### src/rtl/spdif_subframe_sequencer.sv
// S/PDIF subframe sequencer: Z/X/Y order check, lock, 28 slot strobes.
// Define SPDIF_SEQ_ERRCNT_EN to build the saturating error counter.
module spdif_subframe_sequencer #(
  parameter int unsigned SLOT_CLKS        = 6,
  parameter int unsigned STROBE_OFFSET    = 4,
  parameter int unsigned TIMEOUT          = 400,
  parameter int unsigned FRAMES_PER_BLOCK = 192
) (
  input  logic       clk,
  input  logic       i_rst,
  input  logic       i_enable,
  input  logic [2:0] i_flag,
  output logic       o_lock,
  output logic       o_channel,
  output logic       o_block_start,
  output logic [7:0] o_frame_idx,
  output logic       o_slot_strobe,
  output logic [4:0] o_slot_idx,
  output logic       o_subframe_done,
  output logic       o_error,
  output logic [7:0] o_err_count
);

  localparam logic [7:0]  LAST_FRAME = 8'(FRAMES_PER_BLOCK - 1);
  localparam logic [15:0] TMO_HIT    = 16'(TIMEOUT - 1);
  localparam logic [7:0]  OFS_LD     = 8'(STROBE_OFFSET - 1);
  localparam logic [7:0]  SLOT_LD    = 8'(SLOT_CLKS - 1);

  typedef enum logic {HUNT, LOCKED} state_t;

  state_t      state_q, state_d;
  logic        en_q;
  logic        ev;
  logic        is_x, is_y, is_z;
  logic        exp_x, exp_y, exp_z;
  logic        match, early, tmo_hit;
  logic [7:0]  frame_q, frame_d;
  logic        chan_q, chan_d;
  logic        bs_q, bs_d;
  logic        err_q, err_d;
  logic        run_q, run_d;
  logic [7:0]  cnt_q, cnt_d;
  logic [4:0]  slot_q, slot_d;
  logic [4:0]  idx_q, idx_d;
  logic        stb_q, stb_d;
  logic        done_q, done_d;
  logic [15:0] tmo_q, tmo_d;

  assign ev = i_enable & ~en_q;

  always_comb begin
    is_x = 1'b0;
    is_y = 1'b0;
    is_z = 1'b0;
    unique case (i_flag)
      3'b001, 3'b110: is_x = 1'b1;
      3'b010, 3'b101: is_y = 1'b1;
      3'b100, 3'b011: is_z = 1'b1;
      default: ;
    endcase
  end

  // Expected preamble follows from the last accepted one.
  assign exp_y   = ~chan_q;
  assign exp_z   = chan_q & (frame_q == LAST_FRAME);
  assign exp_x   = chan_q & (frame_q != LAST_FRAME);
  assign match   = (is_x & exp_x) | (is_y & exp_y) | (is_z & exp_z);
  assign early   = run_q & (state_q == LOCKED);
  assign tmo_hit = (tmo_q == TMO_HIT);

  always_ff @(posedge clk or posedge i_rst) begin
    if (i_rst) begin
      state_q <= HUNT;
      en_q    <= 1'b0;
      frame_q <= '0;
      chan_q  <= 1'b0;
      bs_q    <= 1'b0;
      err_q   <= 1'b0;
      run_q   <= 1'b0;
      cnt_q   <= '0;
      slot_q  <= '0;
      idx_q   <= '0;
      stb_q   <= 1'b0;
      done_q  <= 1'b0;
      tmo_q   <= '0;
    end else begin
      state_q <= state_d;
      en_q    <= i_enable;
      frame_q <= frame_d;
      chan_q  <= chan_d;
      bs_q    <= bs_d;
      err_q   <= err_d;
      run_q   <= run_d;
      cnt_q   <= cnt_d;
      slot_q  <= slot_d;
      idx_q   <= idx_d;
      stb_q   <= stb_d;
      done_q  <= done_d;
      tmo_q   <= tmo_d;
    end
  end

  always_comb begin
    state_d = state_q;
    frame_d = frame_q;
    chan_d  = chan_q;
    bs_d    = 1'b0;
    err_d   = 1'b0;
    if (ev) begin
      if (state_q == LOCKED && !early && match) begin
        if (is_x) begin
          frame_d = frame_q + 8'd1;
          chan_d  = 1'b0;
        end
        if (is_y) chan_d = 1'b1;
        if (is_z) begin
          frame_d = '0;
          chan_d  = 1'b0;
          bs_d    = 1'b1;
        end
      end else begin
        // A Z always (re)locks, even right after a violation.
        err_d = (state_q == LOCKED);
        if (is_z) begin
          state_d = LOCKED;
          frame_d = '0;
          chan_d  = 1'b0;
          bs_d    = 1'b1;
        end else begin
          state_d = HUNT;
        end
      end
    end else if (tmo_hit && state_q == LOCKED) begin
      err_d   = 1'b1;
      state_d = HUNT;
    end
  end

  always_comb begin
    run_d  = run_q;
    cnt_d  = cnt_q;
    slot_d = slot_q;
    idx_d  = idx_q;
    stb_d  = 1'b0;
    done_d = 1'b0;
    tmo_d  = (tmo_q == 16'hFFFF) ? tmo_q : tmo_q + 16'd1;
    if (ev) begin
      run_d  = 1'b1;
      cnt_d  = OFS_LD;
      slot_d = 5'd4;
      tmo_d  = '0;
    end else if (run_q) begin
      if (cnt_q == 8'd0) begin
        stb_d  = 1'b1;
        idx_d  = slot_q;
        cnt_d  = SLOT_LD;
        slot_d = slot_q + 5'd1;
        if (slot_q == 5'd31) begin
          done_d = 1'b1;
          run_d  = 1'b0;
        end
      end else begin
        cnt_d = cnt_q - 8'd1;
      end
    end
  end

  always_comb begin
    o_lock          = (state_q == LOCKED);
    o_channel       = chan_q;
    o_block_start   = bs_q;
    o_frame_idx     = frame_q;
    o_slot_strobe   = stb_q;
    o_slot_idx      = idx_q;
    o_subframe_done = done_q;
    o_error         = err_q;
  end

`ifdef SPDIF_SEQ_ERRCNT_EN
  logic [7:0] ecnt_q;

  always_ff @(posedge clk or posedge i_rst) begin
    if (i_rst)
      ecnt_q <= '0;
    else if (err_d && ecnt_q != 8'hFF)
      ecnt_q <= ecnt_q + 8'd1;
  end

  assign o_err_count = ecnt_q;
`else
  assign o_err_count = 8'd0;
`endif

endmodule
### config.mk
export PLATFORM = asap7
export DESIGN_NAME = spdif_subframe_sequencer
export DESIGN_NICKNAME = d
export VERILOG_FILES = /design/src/rtl/spdif_subframe_sequencer.sv
export SDC_FILE = /design/constraint.sdc
export NUM_CORES = 1
export LEC_CHECK = 0
export CORE_ASPECT_RATIO = 0.8
export CORE_UTILIZATION = 45
export CORNER = BC
export DETAILED_ROUTE_END_ITERATION = 10
export DONT_BUFFER_PORTS = 1
export PLACE_DENSITY_LB_ADDON = 0.25
export SLEW_MARGIN = 40
export SYNTH_ARGS = -nofsm -noshare
export SYNTH_HDL_FRONTEND = slang
export SYNTH_SLANG_ARGS = --single-unit
export TNS_END_PERCENT = 50
### constraint.sdc
# times in ps, capacitances in fF
create_clock -name clk -period 570 [get_ports clk]
set_clock_uncertainty 15 [all_clocks]
set_input_delay 28.5 -clock clk [delete_from_list [all_inputs] [get_ports clk]]
set_output_delay 28.5 -clock clk [all_outputs]
set_load 1 [all_outputs]
==> out/qor.txt, run 1 <==
CTS Buf Count -> 5
Vias in the first global route -> 2247
CTS tree -> done
H-tree levels -> 2
Clock root buffer master -> BUFx2
Post-Syn Area -> 39.6 um2
Final setup viols -> 0
PortBufs -> 0
Measured slew at the worst slew-check pin -> 169 ps
Width of the die -> 12.5 um
Buffers & Inverters on Critical Path -> 0
Clock Path Buffers -> 2
Final critical-path required period -> 293 ps
Vias/cell -> 6.77
Setup TNS -> 0 ps
Initial core utilization -> 0.469
Layout area overhead -> 12.0%
Distinct cell type count after synthesis -> 32
GRT Total Usage -> 0.0611
Most frequent cells in the layout -> DFFASRHQNx1 (50), TIEHIx1 (50), INVx1 (30)
Routed wire length per instance -> 1.65 um
Total wire length -> 643 um
Startpoint types -> register
Type of the tightest min-delay check -> in2async
Post-synthesis async set-or-reset flop share -> 1.00
Die area -> 130 um2
Outcome -> finished clean
CP Data Required Time -> 586 ps
Max Clk Rate -> 3410 MHz
Worst-path clk slew -> 42 ps
Sum of routed wire segments on M2 -> 269 um
First-pass GRT wire length -> 1040 um
Avg Inst Size Synth -> 0.145 um2
Final ANT Viol Nets -> 0
Top FF cell, synth -> DFFASRHQNx1
Tcrit/Tclk final -> 0.514
Reg2reg setup slack -> 277 ps
Final cell count without fillers -> 390
CP peak stage delay -> 60 ps
M3 wire len -> 287 um
VDD IR max -> 1.93 mV
Ratio of cells with drive above 1 in the final layout -> 0.224
Worst-path maximum fanout -> 11
CP Capture Type -> register
Power Dens Cells -> 6160 nW/um2
Crit path cell chain -> OR4x2 > OR5x1 > AOI211x1 > OA31x2 > AND3x1 > AO221x1
Largest net degree at the start of global routing -> 51
Critical Path AT -> 309 ps
Worst-Skew Late Latency -> 47 ps
Final net count -> 335
PostCTS Resize Cnt -> 0
Vias -> 2640
Inst Count DP -> 373
Global route overflow -> 0
Dpl hpwl -> 450 um
Die height -> 10.4 um
Hold Fails Final Rpt -> 0
Synth warn -> 1
CP max-delay cell -> DFFASRHQNx1
RD Place Congestion -> 0.529
Antenna cell count -> 0
Top-level port count -> 33
Wire length on M4 -> 68 um
Max Slew Vio Count -> 0
Leak -> 20.0 nW
Worst reg2reg path depth -> 6
DR iter-0 viols -> 56
Number of max-cap violations -> 0
RSZ-0062 raised after global routing -> no
Core Area -> 84.4 um2
Max_slew headroom -> 0.471
DRC -> 0
# hold bufs at CTS -> 8
Clock Sinks -> 50
# rows -> 30
Post-synthesis cell count -> 273
Pre-antenna DRT Iters -> 2
CP Class -> reg2reg
WP depth -> 6
Sequential share of the synthesized area -> 0.479
Delay-heaviest family, CP -> simple AND/OR/NAND/NOR gates
Post-CTS setup buffers -> 0
Synth Register Bits -> 50
[worst paths after layout]
check,start,endpoint
worst max-delay path,o_frame_idx[0],o_frame_idx[2]
worst min-delay path,i_rst,slot_q[1]
worst max register to register,o_frame_idx[0],o_frame_idx[2]
worst min register to register,cnt_q[7],cnt_q[7]
max in group asynchronous,i_rst,o_lock
min in group clk,i_flag[1],o_lock
[synth_stat cells (2+ instances only)]
library cell | n | area (um2)
AND3x1 | 22 | 1.92
BUFx2 | 16 | 1.17
AO21x1 | 10 | 0.875
XNOR2x2 | 3 | 0.481
OR3x4 | 2 | 0.262
AO32x1 | 5 | 0.583
INVx1 | 30 | 1.31
OR5x1 | 4 | 0.467
AO22x2 | 2 | 0.292
AO221x1 | 5 | 0.729
AND4x2 | 3 | 0.350
OAI21x1 | 7 | 0.816
OR2x2 | 7 | 0.612
OR4x1 | 8 | 0.816
AOI211x1 | 3 | 0.525
OR3x1 | 14 | 1.22
AND4x1 | 5 | 0.510
DFFASRHQNx1 | 50 | 19.0
OA211x2 | 3 | 0.350
XOR2x2 | 6 | 0.962
AND2x2 | 17 | 1.49
NAND2x1 | 17 | 1.49
NOR2x1 | 14 | 1.22
OA21x2 | 9 | 0.919
AOI21x1 | 4 | 0.467
[layer usage]
layer  GRT usage  share of wire  vias up
M6             0              0        0
M4        0.0218           0.11       20
M2         0.157           0.42     1473
M3         0.108           0.45      161
M5        0.0165          0.028        0
M1             -              -      986
M7             0              0        -
[kinds of logic after synthesis]
| kind of cell | after synthesis | synth area share |
|---|---|---|
| xor gates and xnor gates | 9 | 0.0365 |
| AOI/OAI and AO/OA | 50 | 0.150 |
| DFF | 50 | 0.479 |
| buffers and inverters | 48 | 0.0678 |
| and+or+nand+nor | 114 | 0.265 |
| other | 2 | 0.00221 |
[state kept, by name, summed over array words and instances (netlist names)]
name             flops
o_lock               1
en_q                 1
o_subframe_done      1
run_q                1
tmo_q               16
o_slot_idx           5
o_channel            1
o_slot_strobe        1
slot_q               5
cnt_q                8
o_error              1
o_block_start        1
o_frame_idx          8
[tightest hold or removal path, delay by kind of cell]
family / cells / cell delay (ps)
buf+inv: 4 / 69
[where the power goes]
group / leakage [nW] / total, mW / internal, mW / switching (mW)
sequential: 5.34 / 0.132 / 0.117 / 0.0152
combinational: 14.2 / 0.0735 / 0.0371 / 0.0364
clock: 0.487 / 0.0671 / 0.0178 / 0.0493
total: 20.0 / 0.273 / 0.172 / 0.101
[area by class of cell]
| type | instances | area (um2) |
|---|---|---|
| sequential | 50 | 19.0 |
| tie | 58 | 2.54 |
| clock inverter | 3 | 0.744 |
| multi-input combinational | 173 | 17.8 |
| inverter | 31 | 1.37 |
| fill | 459 | 40.1 |
| clock buffer | 5 | 0.365 |
| tap | 60 | 1.75 |
| timing repair buffer | 10 | 0.744 |
[metrics by stage]
stage | power (mW) | util | worst slack (ps) | hold WS (ps) | cell area [um2]
final | 0.273 | 0.525 | 277 | 4.33 | 44.3
after global routing | 0.283 | 0.525 | 268 | 7.30 | 44.3
after detailed placement | 0.207 | 0.504 | 286 | 3.68 | 42.5
after floorplan | 0.204 | - | 311 | 3.53 | 42.0
after global placement | 0.207 | 0.504 | 288 | 3.66 | 42.5
after CTS | 0.274 | 0.524 | 278 | 1.20 | 44.2
No activity file was read; power rests on OpenSTA's default activity.
==> run 2, diff against run 1 <==
ABC_AREA = 1   (was default)
clock period = 250 ps   (was 570 ps; I/O delays follow)
==> run 2 against run 1 <==
Compared with the run above: largest cell class is now multi-input gates; highest routed layer unchanged; total power increased to 2.6 times the previous value; sequential share of layout area decreased by 6.8 points; critical path depth increased by 5; the flow now finishes with violations (hold timing); die area increased by 15%.
==> out/qor.txt, run 2 <==
Final critical-path required period -> 239 ps (-53.9 ps)
Routed wire length per instance -> 1.55 um (-5.8%)
Die area -> 149 um2 (+15%)
Core Area -> 101 um2 (+20%)
Worst Hold Slack -> -1.00 ps (-5.33 ps)
Total wire length -> 733 um (+14%)
Vias -> 2820 (+6.8%)
Cell Area, Placed -> 50.3 um2 (+18%)
Synth warn -> 1 (unchanged)
Final setup viols -> 0 (unchanged)
Initial core utilization -> 0.461 (-0.00741)
Power Dens Cells -> 13500 nW/um2 (+120%)
Tcrit/Tclk final -> 0.957 (+0.443)
Setup TNS -> 0 ps (unchanged)
Post-synthesis cell count -> 330 (+21%)
Clock root buffer master -> BUFx4
Hold Fails Final Rpt -> 2 (+2)
Top FF cell, synth -> DFFASRHQNx1
Worst-path maximum fanout -> 9 (-2)
Post-synth top area cell -> DFFASRHQNx1
Largest reg by FF count -> tmo_q
Post-synthesis async set-or-reset flop share -> 1.00 (unchanged)
CP Data Required Time -> 269 ps (-317 ps)
Max Clk Rate -> 4180 MHz (+23%)
CP Class -> reg2reg
Final ANT Viol Nets -> 0 (unchanged)
PostCTS Resize Cnt -> 0 (unchanged)
Distinct cell type count after synthesis -> 29 (-9.4%)
Avg Inst Size Synth -> 0.141 um2 (-2.6%)
Design area -> 52.7 um2 (+19%)
Clock Path Buffers -> 2 (unchanged)
RD Place Congestion -> 0.498 (-5.8%)
Dpl hpwl -> 534 um (+19%)
DR iter-0 viols -> 78 (+39%)
Most frequent cells in the layout -> DFFASRHQNx1 (50), TIEHIx1 (50), INVx1 (46)
Failing checks -> hold timing
Max Slew Vio Count -> 0 (unchanged)
CP Capture Type -> register
Antenna cell count -> 0 (unchanged)
PortBufs -> 0 (unchanged)
Number of max-cap violations -> 0 (unchanged)
Synth Register Bits -> 50 (unchanged)
Synth top area cells -> DFFASRHQNx1 (41%), OAI21x1 (11%), NAND2x1 (7.7%)
Measured slew at the worst slew-check pin -> 137 ps (-32.4 ps)
# rows -> 33 (+10%)
Critical Path AT -> 258 ps (-51 ps)
Outcome -> finished with violations
Worst-Skew Late Latency -> 44 ps (-3 ps)
Die height -> 11.1 um (+6.9%)
VDD IR max -> 3.80 mV (+96%)
Max_slew headroom -> 0.572 (+0.101)
Vias in the first global route -> 2733 (+22%)
Clock Sinks -> 50 (unchanged)
Synth top area share -> 0.407 (-0.0724)
Ratio of cells with drive above 1 in the final layout -> 0.232 (+0.00728)
Pre-antenna DRT Iters -> 2 (unchanged)
Layout area overhead -> 13.0%
Sequential share of the synthesized area -> 0.407 (-0.0724)
CTS Buf Count -> 5 (unchanged)
Type of the tightest min-delay check -> in2async
GRT Total Usage -> 0.0635 (+0.00239)
Largest net degree at the start of global routing -> 47 (-7.8%)
Width of the die -> 13.4 um (+7.2%)
Global route overflow -> 0 (unchanged)
Startpoint types -> register
Vias/cell -> 5.97 (-12%)
DRC -> 0 (unchanged)
Final net count -> 411 (+23%)
Post-synth top cells -> DFFASRHQNx1 (50), INVx1 (46), OAI21x1 (45)
Most common cell in the netlist -> DFFASRHQNx1
Worst-path clk slew -> 21 ps (-21 ps)
Post-Syn Area -> 46.6 um2 (+18%)
H-tree levels -> 2 (unchanged)
Largest register FFs -> 16 (unchanged)
Leak -> 25.9 nW (+29%)
First-pass GRT wire length -> 1240 um (+18%)
Top-level port count -> 33 (unchanged)
CTS tree -> done
run 2: cell types whose count changed after synthesis, sizes merged, moves of 6 or more:
cell / change
OAI21: +38
NAND2: +32
INV: +20
NOR2: +16
OR3: -16
AND3: -12
XOR2: +11
AOI21: +9
AND2: -7
OR2: -7
NAND3: +6
run 2: path summary, 6_finish.rpt:
check | slack (ps) | startpoint | endpoint | depth (start not counted)
max | 11 | o_frame_idx[0] | o_channel | 11
min | -1 | i_rst | cnt_q[6] | 5
max reg2reg | 11 | o_frame_idx[0] | o_channel | 11
min reg2reg | 29 | tmo_q[15] | tmo_q[15] | 1
max in group asynchronous | 169 | i_rst | slot_q[1] | 6
min in group clk | 2 | i_enable | en_q | 5
run 2: where the power goes:
group	total, mW	internal, mW	switching (mW)
Clock	0.172	0.0706	0.101
Combinational	0.244	0.105	0.139
Sequential	0.294	0.258	0.0364
run 2: kinds of logic after synthesis:
logic type                count (synthesis)  share of synthesized area
DFF                                      50                      0.407
buffers and inverters                    66                     0.0769
and+or+nand+nor                         114                      0.255
other                                     2                    0.00188
xor gates and xnor gates                 22                     0.0757
AOI/OAI and AO/OA                        76                      0.184
run 2: area by class of cell:
class / count / area (um2)
clock buffers: 6 / 0.685
clock inverters: 2 / 0.146
fillers: 576 / 48.3
inverters: 51 / 2.30
multi-input cells: 212 / 24.0
flip-flops and latches: 50 / 19.0
well taps: 66 / 1.92
tie cells: 58 / 2.54
repair buffers: 27 / 2.16
run 2: stage by stage:
step,setup slack [ps],hold slack (ps),util,total power [mW],instances
after floorplan,24.1,-12.5,-,0.523,386
after global placement,22.2,-12.1,0.498,0.537,443
after detailed placement,17.1,-12.1,0.498,0.539,443
after CTS,4.83,0.510,0.519,0.716,469
after global routing,-0.403,0.711,0.522,0.737,472
final,10.7,-1.00,0.522,0.710,472
run 2: timing repair:
action	in CTS	in global routing
endpoints found under the setup margin	0	1
hold buffers	18	0
hold endpoints to repair	74	0
setup buffers	0	3
run 2: layer usage:
metal  up-vias  GRT usage  wire [um]
M1        1122          -          -
M2        1582      0.143        306
M3          88      0.131        361
M4          28     0.0224         47
M5           0     0.0117         18
M6           0          0          0
M7           -          0          0
run 2: worst max-delay path, stage by stage (launching register included):
cell and delay (ps):
DFFASRHQNx1 53, NOR2x1 19, AND2x2 25, NAND2x2 12, INVx2 8, NAND2x1 14, AOI21x1 14, AOI21x1 10
BUFx3 24, NAND2x2 10, NAND2x2 9, BUFx2 13
==> run 3, diff against run 2 <==
CORE_ASPECT_RATIO = 0.5   (was 0.8)
==> run 3 against run 2 <==
Compared with the run above: the run now ends clean; sequential power barely moved; routed wire length rose by 3.8%; worst setup slack improved by 0.91 ps; first-iteration DRC count fell by 37%; via count rose by 3.0%; critical path depth fell by 2; utilization fell by 0.30 points; die area rose by 1.5%; global-route usage rose by 0.097 points; largest cell class unchanged.
==> out/qor.txt, run 3 (synthesized netlist as in run 2, its figures left out) <==
Final setup viols -> 0 (unchanged)
Clock Sinks -> 50 (unchanged)
Reg2reg end -> o_channel
Top-level port count -> 33 (unchanged)
VDD IR max -> 3.55 mV (-6.6%)
DRC -> 0 (unchanged)
Critical Path End -> o_channel
CP Data Required Time -> 266 ps (-3 ps)
Vias/cell -> 6.36 (+6.4%)
Core Area -> 101 um2 (-0.20%)
CTS Buf Count -> 5 (unchanged)
Delay-heaviest family, CP -> simple AND/OR/NAND/NOR gates
Startpoint types -> register
Dpl hpwl -> 570 um (+6.9%)
Largest register FFs -> 16 (unchanged)
Final cell count without fillers -> 457 (-3.2%)
R2R Path Start -> o_frame_idx[1]
Hold Fails Final Rpt -> 0 (-2)
Antenna cell count -> 0 (unchanged)
Power Dens Cells -> 13900 nW/um2 (+3.1%)
CP peak stage delay -> 51 ps (-2 ps)
Switching part of the total -> 0.387 (-0.00171)
Largest net degree at the start of global routing -> 38 (-19%)
Crit path top cell by count -> NAND2x2
Sum of routed wire segments on M2 -> 278 um (-9.2%)
Number of max-cap violations -> 0 (unchanged)
Outcome -> finished clean
PortBufs -> 0 (unchanged)
Worst-Skew Late Latency -> 45 ps (about the same)
Setup TNS -> 0 ps (unchanged)
Global route overflow -> 0 (unchanged)
Fillcell total -> 511 (-11%)
Cell Area, Placed -> 50.0 um2 (-0.64%)
H-tree levels -> 2 (unchanged)
WP depth -> 9 (-2)
Width of the die -> 16.4 um (+23%)
Wire length on M4 -> 61 um (+30%)
CTS tree -> done
Final ANT Viol Nets -> 0 (unchanged)
Clock root buffer master -> BUFx4
Type of the tightest min-delay check -> in2async
Design area -> 52.3 um2 (-0.77%)
Total wire length -> 761 um (+3.8%)
Worst-path clk slew -> 21 ps (about the same)
Final net count -> 410 (-0.24%)
Most frequent cells in the layout -> DFFASRHQNx1 (50), TIEHIx1 (50), INVx1 (46)
CP Capture Type -> register
Largest reg by FF count -> tmo_q
Reg2reg setup slack -> 12 ps (about the same)
Tcrit/Tclk final -> 0.954 (-0.00365)
Max Clk Rate -> 4190 MHz (+0.38%)
Gate power share -> 0.340 (-0.003)
Vias -> 2905 (+3.0%)
Clock Path Buffers -> 2 (unchanged)
Clk pwr share -> 0.255 (+0.013)
Max Slew Vio Count -> 0 (unchanged)
DR iter-0 viols -> 49 (-37%)
CP max-delay cell -> DFFASRHQNx1
Measured slew at the worst slew-check pin -> 102 ps (-35.1 ps)
Worst-path maximum fanout -> 9 (unchanged)
Worst setup path startpoint -> o_frame_idx[1]
Internal power -> 445 uW (+2.6%)
Routed wire length per instance -> 1.67 um (+7.2%)
Worst reg2reg path depth -> 9 (-2)
PostCTS Resize Cnt -> 0 (unchanged)
Post-CTS setup buffers -> 0 (unchanged)
Final Total Pwr -> 726 uW (+2.3%)
Inst Count DP -> 430 (-2.9%)
M3 wire len -> 402 um (+11%)
Max_slew headroom -> 0.682 (+0.110)
Pre-antenna DRT Iters -> 3 (+1)
RD Place Congestion -> 0.558 (+12%)
Net switching power -> 281 uW (+1.9%)
CP Class -> reg2reg
Die area -> 151 um2 (+1.5%)
Flop pwr share -> 0.406 (-0.009)
Critical Path AT -> 255 ps (-4 ps)
# rows -> 26 (-21%)
Layout area overhead -> 12.2%
Crit path cell chain -> NOR2x1 > AND2x2 > NAND2x2 > INVx2 > NAND2x1 > AOI21x1 > AOI21x1 > NAND2x2 > NAND2x2
Leak -> 25.6 nW (-0.89%)
Die height -> 9.20 um (-17%)
Ratio of cells with drive above 1 in the final layout -> 0.230 (-0.00190)
First-pass GRT wire length -> 1260 um (+2.3%)
GRT Total Usage -> 0.0645 (+0.000973)
Vias in the first global route -> 2813 (+2.9%)
Worst Hold Slack -> 1.09 ps (+2.09 ps)
Final critical-path required period -> 238 ps (-0.913 ps)
RSZ-0062 raised after global routing -> no
Buffers & Inverters on Critical Path -> 1 (-2)
Initial core utilization -> 0.462 (+0.000933)
## run 3: worst min-delay path by stage
stage	depth (start not counted)	startpoint	endpoint
2_1_floorplan	0	i_enable	en_q
3_3_place_gp	0	i_enable	en_q
3_5_place_dp	0	i_enable	en_q
4_1_cts	5	i_rst	tmo_q[14]
5_1_grt	5	i_rst	tmo_q[14]
6_report	5	i_rst	tmo_q[15]
## run 3: repair_timing
action / in CTS / in global routing
hold buffers: 19 / 0
setup endpoints to repair: 0 / 0
hold endpoints to repair: 85 / 0
## run 3: area by class of cell
class                           count  area, um2  area share
Inverter                           51       2.30      0.0441
Sequential cell                    50       19.0       0.363
Clock buffer                        6      0.744      0.0142
Tap cell                           52       1.52      0.0290
Clock inverter                      2      0.190     0.00363
Timing Repair Buffer               26       2.06      0.0393
Multi-Input combinational cell    212       24.0       0.459
Tie cell                           58       2.54      0.0485
## run 3: per-stage QoR
step | setup WS, ps | utilization
finish | 11.6 | 0.519
global route | 5.71 | 0.519
CTS | 13.3 | 0.519
detailed placement | 17.4 | 0.496
global placement | 20.6 | 0.496
floorplan | 24.1 | -
## run 3: metal layers
layer  GRT usage  vias up  share of wire
M7             0        -              0
M6             0        0              0
M5        0.0146        0          0.022
M4        0.0242       25          0.080
M3         0.136      127           0.53
M2         0.138     1633           0.37
M1             -     1120              -
## run 3: worst reg2reg max path: cells and delay by family, from the launching register on
| kind | cells | stage delay (ps) |
|---|---|---|
| AOI/OAI and AO/OA | 2 | 53 |
| buffers and inverters | 1 | 8 |
| DFF | 1 | 51 |
| and+or+nand+nor | 6 | 99 |
## run 3: power by group through the flow
stage	clock network [mW]	registers [mW]	logic, mW
after floorplan	0	0.298	0.225
after global placement	0	0.301	0.235
after detailed placement	0	0.301	0.239
after CTS	0.190	0.295	0.248
after global routing	0.196	0.297	0.260
final	0.185	0.295	0.247
